==> src/rtl/vreg_wb_sched_if.sv <==
// Writeback bus between the two vector producers, the scheduler and the register-file write port.
// The master side is the producers and register file; the slave side is the scheduler.
interface vreg_wb_sched_if #(
    parameter int DATA_W = 256,
    parameter int ADDR_W = 3
);
    logic              req0_valid;
    logic [ADDR_W-1:0] req0_dst;
    logic [DATA_W-1:0] req0_data;
    logic              req0_ready;
    logic              req1_valid;
    logic [ADDR_W-1:0] req1_dst;
    logic [DATA_W-1:0] req1_data;
    logic              req1_ready;
    logic              wr_en;
    logic [ADDR_W-1:0] wr_dst;
    logic [DATA_W-1:0] wr_data;

    modport master (
        output req0_valid, req0_dst, req0_data, req1_valid, req1_dst, req1_data,
        input  req0_ready, req1_ready, wr_en, wr_dst, wr_data
    );

    modport slave (
        input  req0_valid, req0_dst, req0_data, req1_valid, req1_dst, req1_data,
        output req0_ready, req1_ready, wr_en, wr_dst, wr_data
    );
endinterface

==> src/rtl/vreg_wb_sched.sv <==
// Round-robin writeback scheduler for the 8 x 256-bit vector register file, with a
// per-register pending scoreboard that decode uses for RAW/WAW stalls.
module vreg_wb_sched #(
    parameter  int DATA_W = 256,
    parameter  int ADDR_W = 3,
    localparam int NREGS  = 2**ADDR_W
) (
    input  logic              clk,
    input  logic              rst,
    vreg_wb_sched_if.slave    bus,
    input  logic              iss_valid,
    input  logic [ADDR_W-1:0] iss_dst,
    input  logic [ADDR_W-1:0] chk_addr_1,
    input  logic [ADDR_W-1:0] chk_addr_2,
    input  logic [ADDR_W-1:0] chk_dst,
    output logic              hazard,
    output logic [NREGS-1:0]  pending,
    output logic              err
);
    logic              last_grant_q, last_grant_d;
    logic              wr_en_q, wr_en_d;
    logic [ADDR_W-1:0] wr_dst_q, wr_dst_d;
    logic [DATA_W-1:0] wr_data_q, wr_data_d;
    logic [NREGS-1:0]  pending_q, pending_d;
    logic              err_q, err_d;
    logic              gnt0, gnt1, xfer;
    logic [NREGS-1:0]  set_vec, clr_vec;

    // The requester that did not win last gets priority when both are valid.
    always_comb begin
        gnt0 = ~rst & bus.req0_valid & (~bus.req1_valid | last_grant_q);
        gnt1 = ~rst & bus.req1_valid & (~bus.req0_valid | ~last_grant_q);
        xfer = gnt0 | gnt1;
    end

    always_comb begin
        last_grant_d = last_grant_q;
        wr_en_d      = xfer;
        wr_dst_d     = wr_dst_q;
        wr_data_d    = wr_data_q;
        if (xfer) begin
            last_grant_d = gnt1;
            wr_dst_d     = gnt1 ? bus.req1_dst  : bus.req0_dst;
            wr_data_d    = gnt1 ? bus.req1_data : bus.req0_data;
        end
    end

    // A write in flight this cycle retires its pending bit at the edge; a new issue wins over it.
    always_comb begin
        set_vec   = iss_valid ? (NREGS'(1) << iss_dst) : '0;
        clr_vec   = wr_en_q ? (NREGS'(1) << wr_dst_q) : '0;
        pending_d = set_vec | (pending_q & ~clr_vec);
        err_d     = err_q
                  | (iss_valid & pending_q[iss_dst] & ~clr_vec[iss_dst])
                  | (wr_en_q & ~pending_q[wr_dst_q]);
    end

    always_ff @(posedge clk) begin
        if (rst) begin
            last_grant_q <= 1'b1;
            wr_en_q      <= 1'b0;
            wr_dst_q     <= '0;
            wr_data_q    <= '0;
            pending_q    <= '0;
            err_q        <= 1'b0;
        end else begin
            last_grant_q <= last_grant_d;
            wr_en_q      <= wr_en_d;
            wr_dst_q     <= wr_dst_d;
            wr_data_q    <= wr_data_d;
            pending_q    <= pending_d;
            err_q        <= err_d;
        end
    end

    assign bus.req0_ready = gnt0;
    assign bus.req1_ready = gnt1;
    assign bus.wr_en      = wr_en_q;
    assign bus.wr_dst     = wr_dst_q;
    assign bus.wr_data    = wr_data_q;
    assign pending        = pending_q;
    assign err            = err_q;
    assign hazard         = pending_q[chk_addr_1] | pending_q[chk_addr_2] | pending_q[chk_dst];
endmodule

==> src/flat_wrapper.sv <==
// flat-port wrapper written by rule: the top's interface ports become plain ports
module vreg_wb_sched_flat 
#(
    parameter  int DATA_W = 256,
    parameter  int ADDR_W = 3,
    localparam int NREGS  = 2**ADDR_W
)
  (clk, rst, iss_valid, iss_dst, chk_addr_1, chk_addr_2, chk_dst, hazard, pending, err, bus_req0_valid, bus_req0_dst, bus_req0_data, bus_req1_valid, bus_req1_dst, bus_req1_data, bus_req0_ready, bus_req1_ready, bus_wr_en, bus_wr_dst, bus_wr_data);
  vreg_wb_sched_if #(.DATA_W(DATA_W), .ADDR_W(ADDR_W)) bus_i ();
  input  logic clk;
  input  logic rst;
  input  logic iss_valid;
  input  logic [ADDR_W-1:0] iss_dst;
  input  logic [ADDR_W-1:0] chk_addr_1;
  input  logic [ADDR_W-1:0] chk_addr_2;
  input  logic [ADDR_W-1:0] chk_dst;
  output logic hazard;
  output logic [NREGS-1:0] pending;
  output logic err;
  input wire logic [$bits(bus_i.req0_valid)-1:0] bus_req0_valid;
  input wire logic [$bits(bus_i.req0_dst)-1:0] bus_req0_dst;
  input wire logic [$bits(bus_i.req0_data)-1:0] bus_req0_data;
  input wire logic [$bits(bus_i.req1_valid)-1:0] bus_req1_valid;
  input wire logic [$bits(bus_i.req1_dst)-1:0] bus_req1_dst;
  input wire logic [$bits(bus_i.req1_data)-1:0] bus_req1_data;
  output wire logic [$bits(bus_i.req0_ready)-1:0] bus_req0_ready;
  output wire logic [$bits(bus_i.req1_ready)-1:0] bus_req1_ready;
  output wire logic [$bits(bus_i.wr_en)-1:0] bus_wr_en;
  output wire logic [$bits(bus_i.wr_dst)-1:0] bus_wr_dst;
  output wire logic [$bits(bus_i.wr_data)-1:0] bus_wr_data;
  assign bus_i.req0_valid = bus_req0_valid;
  assign bus_i.req0_dst = bus_req0_dst;
  assign bus_i.req0_data = bus_req0_data;
  assign bus_i.req1_valid = bus_req1_valid;
  assign bus_i.req1_dst = bus_req1_dst;
  assign bus_i.req1_data = bus_req1_data;
  assign bus_req0_ready = bus_i.req0_ready;
  assign bus_req1_ready = bus_i.req1_ready;
  assign bus_wr_en = bus_i.wr_en;
  assign bus_wr_dst = bus_i.wr_dst;
  assign bus_wr_data = bus_i.wr_data;
  vreg_wb_sched #(.DATA_W(DATA_W), .ADDR_W(ADDR_W)) u_core (.clk(clk), .rst(rst), .bus(bus_i), .iss_valid(iss_valid), .iss_dst(iss_dst), .chk_addr_1(chk_addr_1), .chk_addr_2(chk_addr_2), .chk_dst(chk_dst), .hazard(hazard), .pending(pending), .err(err));
endmodule
==> config.mk <==
export PLATFORM = ihp-sg13g2
export DESIGN_NAME = vreg_wb_sched_flat
export DESIGN_NICKNAME = d
export VERILOG_FILES = /design/src/rtl/vreg_wb_sched_if.sv /design/src/rtl/vreg_wb_sched.sv /design/src/flat_wrapper.sv
export SDC_FILE = /design/constraint.sdc
export NUM_CORES = 1
export LEC_CHECK = 0
export BUFFER_PORTS_ARGS = -buffer_cell sg13g2_buf_1
export CAP_MARGIN = 20
export CORE_MARGIN = 20
export CORE_UTILIZATION = 53
export CTS_CLUSTER_DIAMETER = 120
export DETAILED_ROUTE_END_ITERATION = 6
export PLACE_DENSITY = 0.89
export SLEW_MARGIN = 15
export SYNTH_ARGS = -nofsm -noshare
export SYNTH_HDL_FRONTEND = slang
export SYNTH_SLANG_ARGS = --single-unit
==> constraint.sdc <==
create_clock -name clk -period 2.4 [get_ports clk]
set_clock_uncertainty 0.2 [all_clocks]
set_input_delay 0.48 -clock clk [delete_from_list [all_inputs] [get_ports clk]]
set_output_delay 0.48 -clock clk [all_outputs]
set_load 0.005 [all_outputs]
**After elaboration in Yosys (flattened, before gate mapping)**

Cells that the tools add are included.

- Logic and storage cells: 52
- Flip-flop bits (word level): 270
- Input port bits: 535
- Output and inout port bits: 272

- Muxes and demuxes: 16
- Bitwise operators: 23
- Shifts and indexed selects: 2
- Order comparisons: 5

Operators with widths:

| cell | count |
|---|---|
| $mux W256 | 1 |
| $lt A3 B4 Y1 const B | 5 |
| $bmux W1 S3 | 6 |
| $mux W8 | 2 |
| $shl A1 B3 Y8 const A | 2 |
| $and A8 B8 Y8 | 1 |
| $not A8 Y8 | 1 |
| $or A8 B8 Y8 | 1 |
| $and A1 B1 Y1 | 7 |
| $or A1 B1 Y1 | 7 |
| $mux W1 | 6 |
| $not A1 Y1 | 6 |
| $mux W3 | 1 |

**Longest topological paths before layout**

Gate-level depths: netlist of run 1.

- Depth in word-level cells: 8
- Gate-level depth with buffers: 9
- Gate-level depth less buffers: 5

**Worst setup path before layout of run 1**

Ideal clock, no wire load.

- Kind: input port to output port
- Start: input port rst
- End: output port bus_req0_ready
- Cell stages on the path: 6
- Arrival: 0.974 ns
- Required time: 1.720 ns
- Path slack: 0.746 ns
- Buffers on the path: 4
- Cells stage by stage: buf_8 > nand2b_1 > a21oi_2 > buf_8 > buf_16 > buf_8

- Longest elaborated chain between the ends: 3

Ends and longest elaborated chain:

| item | line | RTL |
|---|---|---|
| start: declaration | flat_wrapper.sv:11 | `input logic rst;` |
| $not A1 Y1 | vreg_wb_sched.sv:31 | `gnt0 = ~rst & bus.req0_valid & (~bus.req1_valid \| last_grant_q);` |
| $and A1 B1 Y1 (2 in series) | vreg_wb_sched.sv:31 |  |
| end: declaration | flat_wrapper.sv:26 | `output wire logic [$bits(bus_i.req0_ready)-1:0] bus_req0_ready;` |

No other way between the ends.

**Worst setup path after layout of run 1**

- Start: input port rst
- End: register u_core.wr_data_q[152] (netlist: u_core.bus.wr_data[152])

- Longest elaborated chain between the ends: 4
- Elaborated cells on any way between the ends: 7
- Classes of those cells: mux: 1; bitwise: 6

Ends and longest elaborated chain:

| item | line | RTL |
|---|---|---|
| $not A1 Y1 | vreg_wb_sched.sv:31, vreg_wb_sched.sv:32 |  |
| $and A1 B1 Y1 (on tied branches) (2 in series) | vreg_wb_sched.sv:32, vreg_wb_sched.sv:31 |  |
| $mux W256 / $or A1 B1 Y1 (equally long branches) | vreg_wb_sched.sv:44, vreg_wb_sched.sv:33 |  |
| end signal: assignment | vreg_wb_sched.sv:70 | `wr_data_q <= wr_data_d;` |
| end: declaration | vreg_wb_sched.sv:23 | `logic [DATA_W-1:0] wr_data_q, wr_data_d;` |

Several ways; a longest one is shown, not always the timed one.
A chain may end at the register's enable or synchronous reset.

==> results of run 1 <==
-- worst max path at each step --
stage | cells past startpoint | slack (ps) | to | from
floorplan | 6 | 750 | bus_req0_ready | rst
finish | 11 | 200 | u_core.bus.wr_data[152] | rst
CTS | 11 | 240 | u_core.bus.wr_data[152] | rst
detailed placement | 11 | -70 | u_core.bus.wr_data[152] | rst
global route | 11 | 120 | u_core.bus.wr_data[188] | rst
global placement | 8 | 220 | u_core.bus.wr_data[222] | rst
-- flip-flops by register name, indices dropped and copies added (netlist names) --
| signal | flops |
|---|---|
| u_core.bus.wr_data | 256 |
| u_core.bus.wr_en | 1 |
| u_core.last_grant_q | 1 |
| u_core.pending | 8 |
| u_core.err | 1 |
| u_core.bus.wr_dst | 3 |
-- cell usage in the layout (no fill, tap or decap), types with 3 or more instances in the layout --
cell / count
buf_1: 1063
dfrbpq_1: 270
tiehi: 270
nor2_1: 263
nor2b_1: 262
a221oi_1: 259
nor3_2: 200
nor3_1: 59
buf_16: 41
buf_8: 23
buf_2: 22
mux4_1: 10
o21ai_1: 10
a21oi_1: 9
nand2b_1: 8
nand2_1: 5
nand3_1: 5
inv_1: 3
a22oi_1: 3
nand4_1: 3
buf_4: 3
-- power groups by stage --
stage	sequential [mW]	clock [mW]	combinational (mW)
finish	6.65	4.11	1.63
global route	6.66	4.25	1.75
CTS	6.64	4.10	1.60
detailed placement	6.69	0	1.57
global placement	6.67	0	1.51
floorplan	6.65	0	0.955
-- metrics by stage --
| step | instances | total power, mW |
|---|---|---|
| after detailed placement | 2752 | 8.26 |
| after floorplan | 1836 | 7.60 |
| final | 2802 | 12.4 |
| after global routing | 2802 | 12.7 |
| after CTS | 2802 | 12.3 |
| after global placement | 2749 | 8.18 |
-- per-layer routing --
layer | vias up | wire length, um | GRT usage [%]
Metal1 | 8149 | - | -
Metal2 | 8134 | 45500 | 39.8
Metal3 | 1131 | 43600 | 25.8
Metal4 | 14 | 8390 | 1.86
Metal5 | - | 183 | 0.0749
-- tightest hold or removal path, stage by stage, from the launching register on --
cell      delay, ps
dfrbpq_1        170
a21oi_1          40
a21oi_1          60
-- layout make-up --
cell class	count	area share, %
Sequential cell	270	34.5
Multi-Input combinational cell	1106	33.3
Timing Repair Buffer	1103	21.8
Clock buffer	49	5.29
Tie cell	270	5.12
Inverter	3	0.0426
Clock inverter	1	0.0189
-- kinds of logic after synthesis --
logic type	after synthesis	synth area share, %
AO/OA/AOI/OAI	282	13.9
XOR/XNOR	2	0.102
buffers and inverters	190	9.03
flip-flops	270	46.3
multiplexers	10	1.33
other	1	0.0254
AND/OR/NAND/NOR	812	29.2
==> metrics.txt, run 1 <==
Layout area overhead 34.2%; row count 60; FF+latch area roughly 13,000 um^2; Ys Warns 1; Internal a little under 10 mW; biggest area consumer among synthesized cells dfrbpq_1; Setup crit end kind flip-flop; gr ovfl total 0; hold wc startpoint u_core.err; Fin Setup TNS 0 ps; final core occ roughly 73%; Worst Hold End u_core.err; TritonCTS buffer count 43; Total Routing Usage GR 16.5%; IO Pins just over 800; cell area power density 324 nW/um^2; minimum clock period after layout between 2000 and 2500 ps; Mapped Avg Cell Area 18.2 um^2; Hold Violations, Final 0; synthesized area approximately 29,000 um^2; Max stage delay on crit path approximately 330 ps; buffers and inverters on the worst path 6; Leak ~1200 nW; fmax between 400 and 500 MHz; most numerous cell in the Yosys netlist dfrbpq_1; reg2reg setup slack between 400 and 500 ps; Vias 17,400; sequential power share between 50% and 60%; Max clock buf depth 3; final weighted congestion in routability-driven placement ~0.67; CP Max Fanout 8; Final setup viols 0; TAP cells 0; post_cts resized 0; vias in the first global route ~17,000; layout net count between 3,000 and 4,000; largest net degree at the start of global routing 9; Initial DRC Count approximately 1,600; worst hold slack roughly 110 ps; hold_buf cts 0; Sink Count 270; register bit count reported by yosys 270; n_diodes 0; Peak supply drop 8.83 mV; cells along the critical path buf_1 -> nand2b_1 -> a21oi_2 -> buf_8 -> buf_8 -> buf_1 -> buf_1 -> buf_1 -> nor2b_1 -> a221oi_1 -> nor3_2; area of the multi-input gates ~13,000 um^2; CP Launch Type input pin; postcts setup bufs 0; Initial Util a little over half; die area approximately 74,000 um^2; fin worst setup slack around 200 ps; clock network power share approximately a third; clock root cell buf_8; Via density just over 6; die width around 270 um; max-cap violations 0; clock latency at the later pin of the worst-skew pair roughly 300 ps; Detailed Place HPWL between 80,000 and 90,000 um; Post-Route WL 97,700 um; Worst slew margin a little over four fifths; first-pass GRT wire length between 100,000 and 150,000 um; share of cells above drive strength 1 10.5%; most numerous cell on the critical path buf_1; Net Sw Frac between 20% and 30%; drt drc 0; top_reg_cell synth dfrbpq_1; hold depth 2; antenna violations before repair 0; worst setup path class in2reg; PortBufs just over 800; CP Data Arrival Time 2170 ps; combinational share of power a little over an eighth; RR Startpoint u_core.last_grant_q; Post-DP Area about 36,000 um^2; pins over their fanout limit 0; CTS HTree Levels 3; TritonCTS clock tree done; clk slew on worst S/H paths about 30 ps; fin crit share between 90 and 100%; share of the synthesized area in the top cell type ~46%; fill count 2,214; Worst Tran Pin Value approximately 400 ps; Hold Crit Class reg2reg; design area ~38,000 um^2; die height between 200 and 300 um; RSZ-0062 raised after global routing false; commonest cells in the netlist 270 x dfrbpq_1, 263 x nor2_1, 262 x nor2b_1; switching power total ~2.5 mW; reg2reg end u_core.bus.wr_data[152]; Seq/Total Area, Yosys 46.3%; worst path required time ~2400 ps; per-cell routed wire length around 35 um; Antenna Nets Post-Route 0; length in cells of the worst reg-to-reg path 10; top cells by area, synth dfrbpq_1 46%, a221oi_1 13%, nor3_2 11%; core region area ~53,000 um^2; Largest delay share family, worst path buffers and inverters; cells after synthesis 1,567; Crit-path slowest cell a21oi_2; drt pass-1 iters 5; Synth cell types 28; outcome completed; pre-CTS setup slack -69.1 ps; Max Slew Vio Count 0
Note: power is estimated with default switching activity, not from simulation.
==> inputs of run 2 (changes only) <==
- CORE_ASPECT_RATIO: default -> 1.25
==> metrics.txt, run 2 (same netlist as run 1, synthesis figures left out) <==
IO Pins 807 (unchanged); row count 67 (+12%); Post-Place Cells 2,725 (-0.98%); core region area 52,500 um^2 (-0.12%); final weighted congestion in routability-driven placement 0.674 (+0.93%); worst path required time 1720 ps (-650 ps); CP Launch Point rst; die height 299 um (+10%); Vias 17,000 (-2.2%); RSZ-0062 raised after global routing false; layout net count 3,305 (-0.81%); TritonCTS buffer count 43 (unchanged); Fin Setup TNS 0 ps (unchanged); Detailed Place HPWL 80,700 um (-1.6%); gr ovfl total 0 (unchanged); Largest register FFs 256 (unchanged); fmax 538 MHz (+18%); outcome completed; first-pass GRT wire length 135,000 um (-1.6%); clock root cell buf_8; Post-Route WL 95,700 um (-2.0%); PortBufs 806 (unchanged); commonest non-fill, non-tap cell in the layout buf_1; clock network power share 33.2% (about the same); drt pass-1 iters 5 (unchanged); Max clock buf depth 3 (unchanged); Internal 9.88 mW (-0.28%); Hold Crit Class reg2reg; fill count 2,290 (+3.4%); Post-DP Area 35,900 um^2 (-1.1%); CTS HTree Levels 3 (unchanged); Initial DRC Count 1,489 (-5.3%); Initial Util 54.4% (+0.068 points); total power 12.3 mW (-0.55%); Max Slew Vio Count 0 (unchanged); TAP cells 0 (unchanged); CP Data Arrival Time 1180 ps (-990 ps); vias in the first global route 16,700 (-1.8%); reg2reg end u_core.bus.wr_data[111]; worst setup path class in2out; commonest non-fill, non-tap cells in the layout 1,062 x buf_1, 270 x dfrbpq_1, 270 x tiehi, 263 x nor2_1, 262 x nor2b_1; Total Routing Usage GR 16.2% (-0.23 points); switching power total 2.44 mW (-1.6%); Worst slew margin 89.1% (+5.5 points); drt drc 0 (unchanged); design area 37,900 um^2 (-1.1%); die width 248 um (-9.0%); Net Sw Frac 19.8% (-0.22 points); per-cell routed wire length 34.5 um (-1.1%); Peak supply drop 4.52 mV (-49%); CP Max Fanout 8 (unchanged); Sink Count 270 (unchanged); share of cells above drive strength 1 9.62% (-0.84 points); Leak 1160 nW (-0.16%); RR Startpoint u_core.last_grant_q; hold_buf cts 0 (unchanged); clock latency at the later pin of the worst-skew pair 310 ps (about the same); post_cts resized 0 (unchanged); sequential power share 53.9% (+0.3 points); postcts setup bufs 0 (unchanged); largest net degree at the start of global routing 9 (unchanged); length in cells of the worst reg-to-reg path 8 (-2); n_diodes 0 (unchanged); hold wc startpoint u_core.err; antenna violations before repair 0 (unchanged); clk slew on worst S/H paths 30 ps (about the same); Worst Hold End u_core.err; die area 74,200 um^2 (+0.16%); Final setup viols 0 (unchanged); cell area power density 325 nW/um^2 (+0.54%); Layout area overhead 32.7%; Setup crit end kind primary output; Hold Violations, Final 0 (unchanged); hold depth 2 (unchanged); minimum clock period after layout 1860 ps (-339 ps); TritonCTS clock tree done; pins over their fanout limit 0 (unchanged); Finished Layout Cells 2,775 (-0.96%); Worst Tran Pin Value 274 ps (-138 ps); Antenna Nets Post-Route 0 (unchanged); Via density 6.14 (-1.2%); fin crit share 77.4% (-14 points); CP Launch Type input pin; reg2reg setup slack 690 ps (+270 ps); combinational share of power 12.9% (-0.3 points); max-cap violations 0 (unchanged)
==> run 2: cell count changes in the layout (fill, tap and decap cells not counted) <==
| cell | delta |
|---|---|
| buf_8 | -9 |
| buf_4 | -1 |
| buf_1 | -1 |
| buf_16 | -1 |
| buf_2 | -15 |
==> run 2: per-stage QoR <==
| step | hold slack (ps) | worst slack, ps | utilization, % |
|---|---|---|---|
| 2_1_floorplan | 93.9 | 746 | - |
| 3_3_place_gp | 115 | 262 | 68.3 |
| 3_5_place_dp | 114 | 260 | 68.3 |
| 4_1_cts | 118 | 522 | 72.2 |
| 5_1_grt | 120 | 454 | 72.2 |
| 6_report | 127 | 543 | 72.2 |
==> run 2: cell type report <==
cell class	count	area, um^2	area share (%)
multi-input combinational	1106	12700	33.6
timing repair buffer	1076	7920	20.9
inverter	3	16.3	0.0431
tie	270	1960	5.17
clock buffer	49	2030	5.35
sequential	270	13200	34.9
clock inverter	1	7.26	0.0192
==> run 2: how the worst max path moves through the flow <==
stage | end | slack, ps
after floorplan | bus_req0_ready | 750
after global placement | u_core.bus.wr_data[106] | 260
after detailed placement | u_core.bus.wr_data[178] | 260
after CTS | bus_req0_ready | 520
after global routing | u_core.bus.wr_data[185] | 450
final | bus_req0_ready | 540
==> run 2: worst max-delay path: stages <==
cell,delay [ps]
buf_1,160
nand2b_1,140
a21oi_2,110
buf_8,120
buf_8,90
buf_1,80
==> run 2: per-layer routing <==
layer / track usage [%] / wire length, um
Metal4: 1.65 / 7630
Metal3: 26.3 / 44200
Metal5: 0 / 132
Metal2: 38.5 / 43700
==> run 2: power by group through the flow <==
| stage | logic (mW) | registers (mW) | clock network (mW) |
|---|---|---|---|
| after floorplan | 0.955 | 6.65 | 0 |
| after global placement | 1.48 | 6.67 | 0 |
| after detailed placement | 1.54 | 6.68 | 0 |
| after CTS | 1.56 | 6.64 | 4.08 |
| after global routing | 1.71 | 6.66 | 4.25 |
| final | 1.59 | 6.65 | 4.09 |
==> inputs of run 3 (changes only) <==
- CORE_UTILIZATION: 53 -> 49
- PLACE_DENSITY: 0.89 -> 0.83
- clock period: 2.4 -> 1.92 ns (I/O delays scaled with it)
==> metrics.txt, run 3 (same netlist as run 1, synthesis figures left out) <==
CP Launch Point u_core.pending[1]; minimum clock period after layout 1700 ps; reg2reg end u_core.bus.wr_data[244]; cell area power density 400 nW/um^2 (+23%); Sink Count 270 (unchanged); length in cells of the worst reg-to-reg path 10 (+2); Hold Violations, Final 0 (unchanged); layout net count 3,355 (+1.5%); Detailed Place HPWL 83,800 um (+3.9%); worst path required time 1340 ps (-380 ps); CP Data Arrival Time 1120 ps (-60 ps); Largest register FFs 256 (unchanged); Crit-path slowest cell dfrbpq_1; postcts setup bufs 0 (unchanged); Vias 17,000 (-0.21%); antenna violations before repair 1 (+1); Total Routing Usage GR 15.5% (-0.71 points); Max stage delay on crit path 260 ps (+100 ps); fin crit share about nine tenths; gr ovfl total 0 (unchanged); switching power total 3.08 mW (+26%); Max clock buf depth 3 (unchanged); die width 256 um (+3.4%); RR Startpoint u_core.last_grant_q; Net Sw Frac 19.8% (about the same); wire length on Metal2 46,100 um (+5.5%); row count 70 (+4.5%); Antenna Nets Post-Route 0 (unchanged); CP Max Fanout 7 (-1); hold depth 3 (+1); TAP cells 0 (unchanged); drt pass-1 iters 5 (unchanged); Leak 1410 nW (+21%); post_cts resized 0 (unchanged); cells along the critical path mux4_1 -> nand2b_1 -> o21ai_1 -> nand3_1 -> buf_1; IO Pins 807 (unchanged); Max Used Layer Metal5; worst hold slack 57.2 ps (-69.7 ps); Internal 12.4 mW (+26%); outcome completed; Fin Setup TNS 0 ps (unchanged); commonest non-fill, non-tap cells in the layout 1,045 x buf_1, 270 x dfrbpq_1, 270 x tiehi, 263 x nor2_1, 262 x nor2b_1; hold wc startpoint bus_req1_data[5]; DR WL Metal4 6580 um (-14%); Worst Hold End u_core.bus.wr_data[5]; CTS HTree Levels 3 (unchanged); CP Launch Type flip-flop; drt drc 0 (unchanged); Initial Util 50.1% (-4.3 points); clock root cell buf_8; first-pass GRT wire length 138,000 um (+2.2%); pins over their fanout limit 0 (unchanged); combinational share of power 13.3% (+0.4 points); clock latency at the later pin of the worst-skew pair 310 ps (about the same); Layout area overhead 35.8%; reg2reg setup slack 290 ps (-400 ps); WL Metal3 44,500 um (+0.67%); Post-Route WL 97,500 um (+1.8%); worst setup path class reg2out; TritonCTS buffer count 43 (unchanged); fill count 2,599 (+13%); fmax between 500 and 600 MHz; Via density 6.02 (-2.0%); clock network power share 33.0% (-0.2 points); Max Slew Vio Count 0 (unchanged); commonest non-fill, non-tap cell in the layout buf_1; die area 79,300 um^2 (+6.9%); die height 310 um (+3.5%); largest net degree at the start of global routing 9 (unchanged); final weighted congestion in routability-driven placement 0.725 (+7.4%); TritonCTS clock tree done; final core occ 68.0% (-4.2 points); core region area 57,000 um^2 (+8.6%); clk slew on worst S/H paths 30 ps (about the same); RSZ-0062 raised after global routing false; PortBufs 806 (unchanged); Worst slew margin 89.3% (+0.27 points); area of the multi-input gates 12,700 um^2 (unchanged); hold_buf cts 0 (unchanged); FF+latch area 13,200 um^2 (unchanged); Hold Crit Class in2reg; Final setup viols 0 (unchanged); share of cells above drive strength 1 11.8% (+2.2 points); per-cell routed wire length 34.5 um (about the same); Initial DRC Count 1,319 (-11%); sequential power share 53.7% (-0.2 points); Worst Tran Pin Value 267 ps (-6.81 ps); max-cap violations 0 (unchanged); Peak supply drop 11.9 mV (+160%); total power 15.5 mW (+26%); vias in the first global route 16,900 (+1.1%); Setup crit end kind primary output
[run 3: final cells by class]
| cell class | count | area share (%) |
|---|---|---|
| flip-flops and latches | 270 | 34.1 |
| inverters | 3 | 0.0421 |
| clock buffers | 49 | 5.23 |
| repair buffers | 1126 | 22.7 |
| clock inverters | 1 | 0.0187 |
| multi-input cells | 1106 | 32.9 |
| diodes | 1 | 0.0140 |
| tie cells | 270 | 5.05 |
[run 3: how the worst max path moves through the flow]
stage                              end  slack [ps]  cells after the start
4_1_cts                         hazard         180                      5
3_5_place_dp     u_core.bus.wr_data[6]         -60                     11
5_1_grt                         hazard         120                      5
2_1_floorplan           bus_req0_ready         460                      6
6_report                        hazard         220                      5
3_3_place_gp   u_core.bus.wr_data[226]         160                      7
[run 3: through the flow]
step	instances	cell area (um^2)	setup WS, ps
after floorplan	1836	30500	458
after global placement	2773	36700	157
after detailed placement	2775	36700	-61.7
after CTS	2825	38800	184
after global routing	2826	38800	124
final	2826	38800	215
[run 3: per-layer routing]
layer	up-vias	GRT usage, %
Metal1	8204	-
Metal2	7904	37.3
Metal3	883	24.8
Metal4	20	1.28
Metal5	-	0.0697
[run 3: worst max-delay path: cells and delay by family, from the launching register on]
family                 cells  cell delay [ps]
muxes                      1              220
buffers and inverters      1              100
AOI/OAI and AO/OA          1               40
DFF                        1              260
and+or+nand+nor            2              180
[run 3: power by group through the flow]
stage	sequential [mW]	combinational [mW]	clock, mW
after floorplan	8.31	1.19	0
after global placement	8.36	1.94	0
after detailed placement	8.37	2.01	0
final	8.32	2.06	5.12
after CTS	8.31	2.02	5.12
after global routing	8.34	2.23	5.32
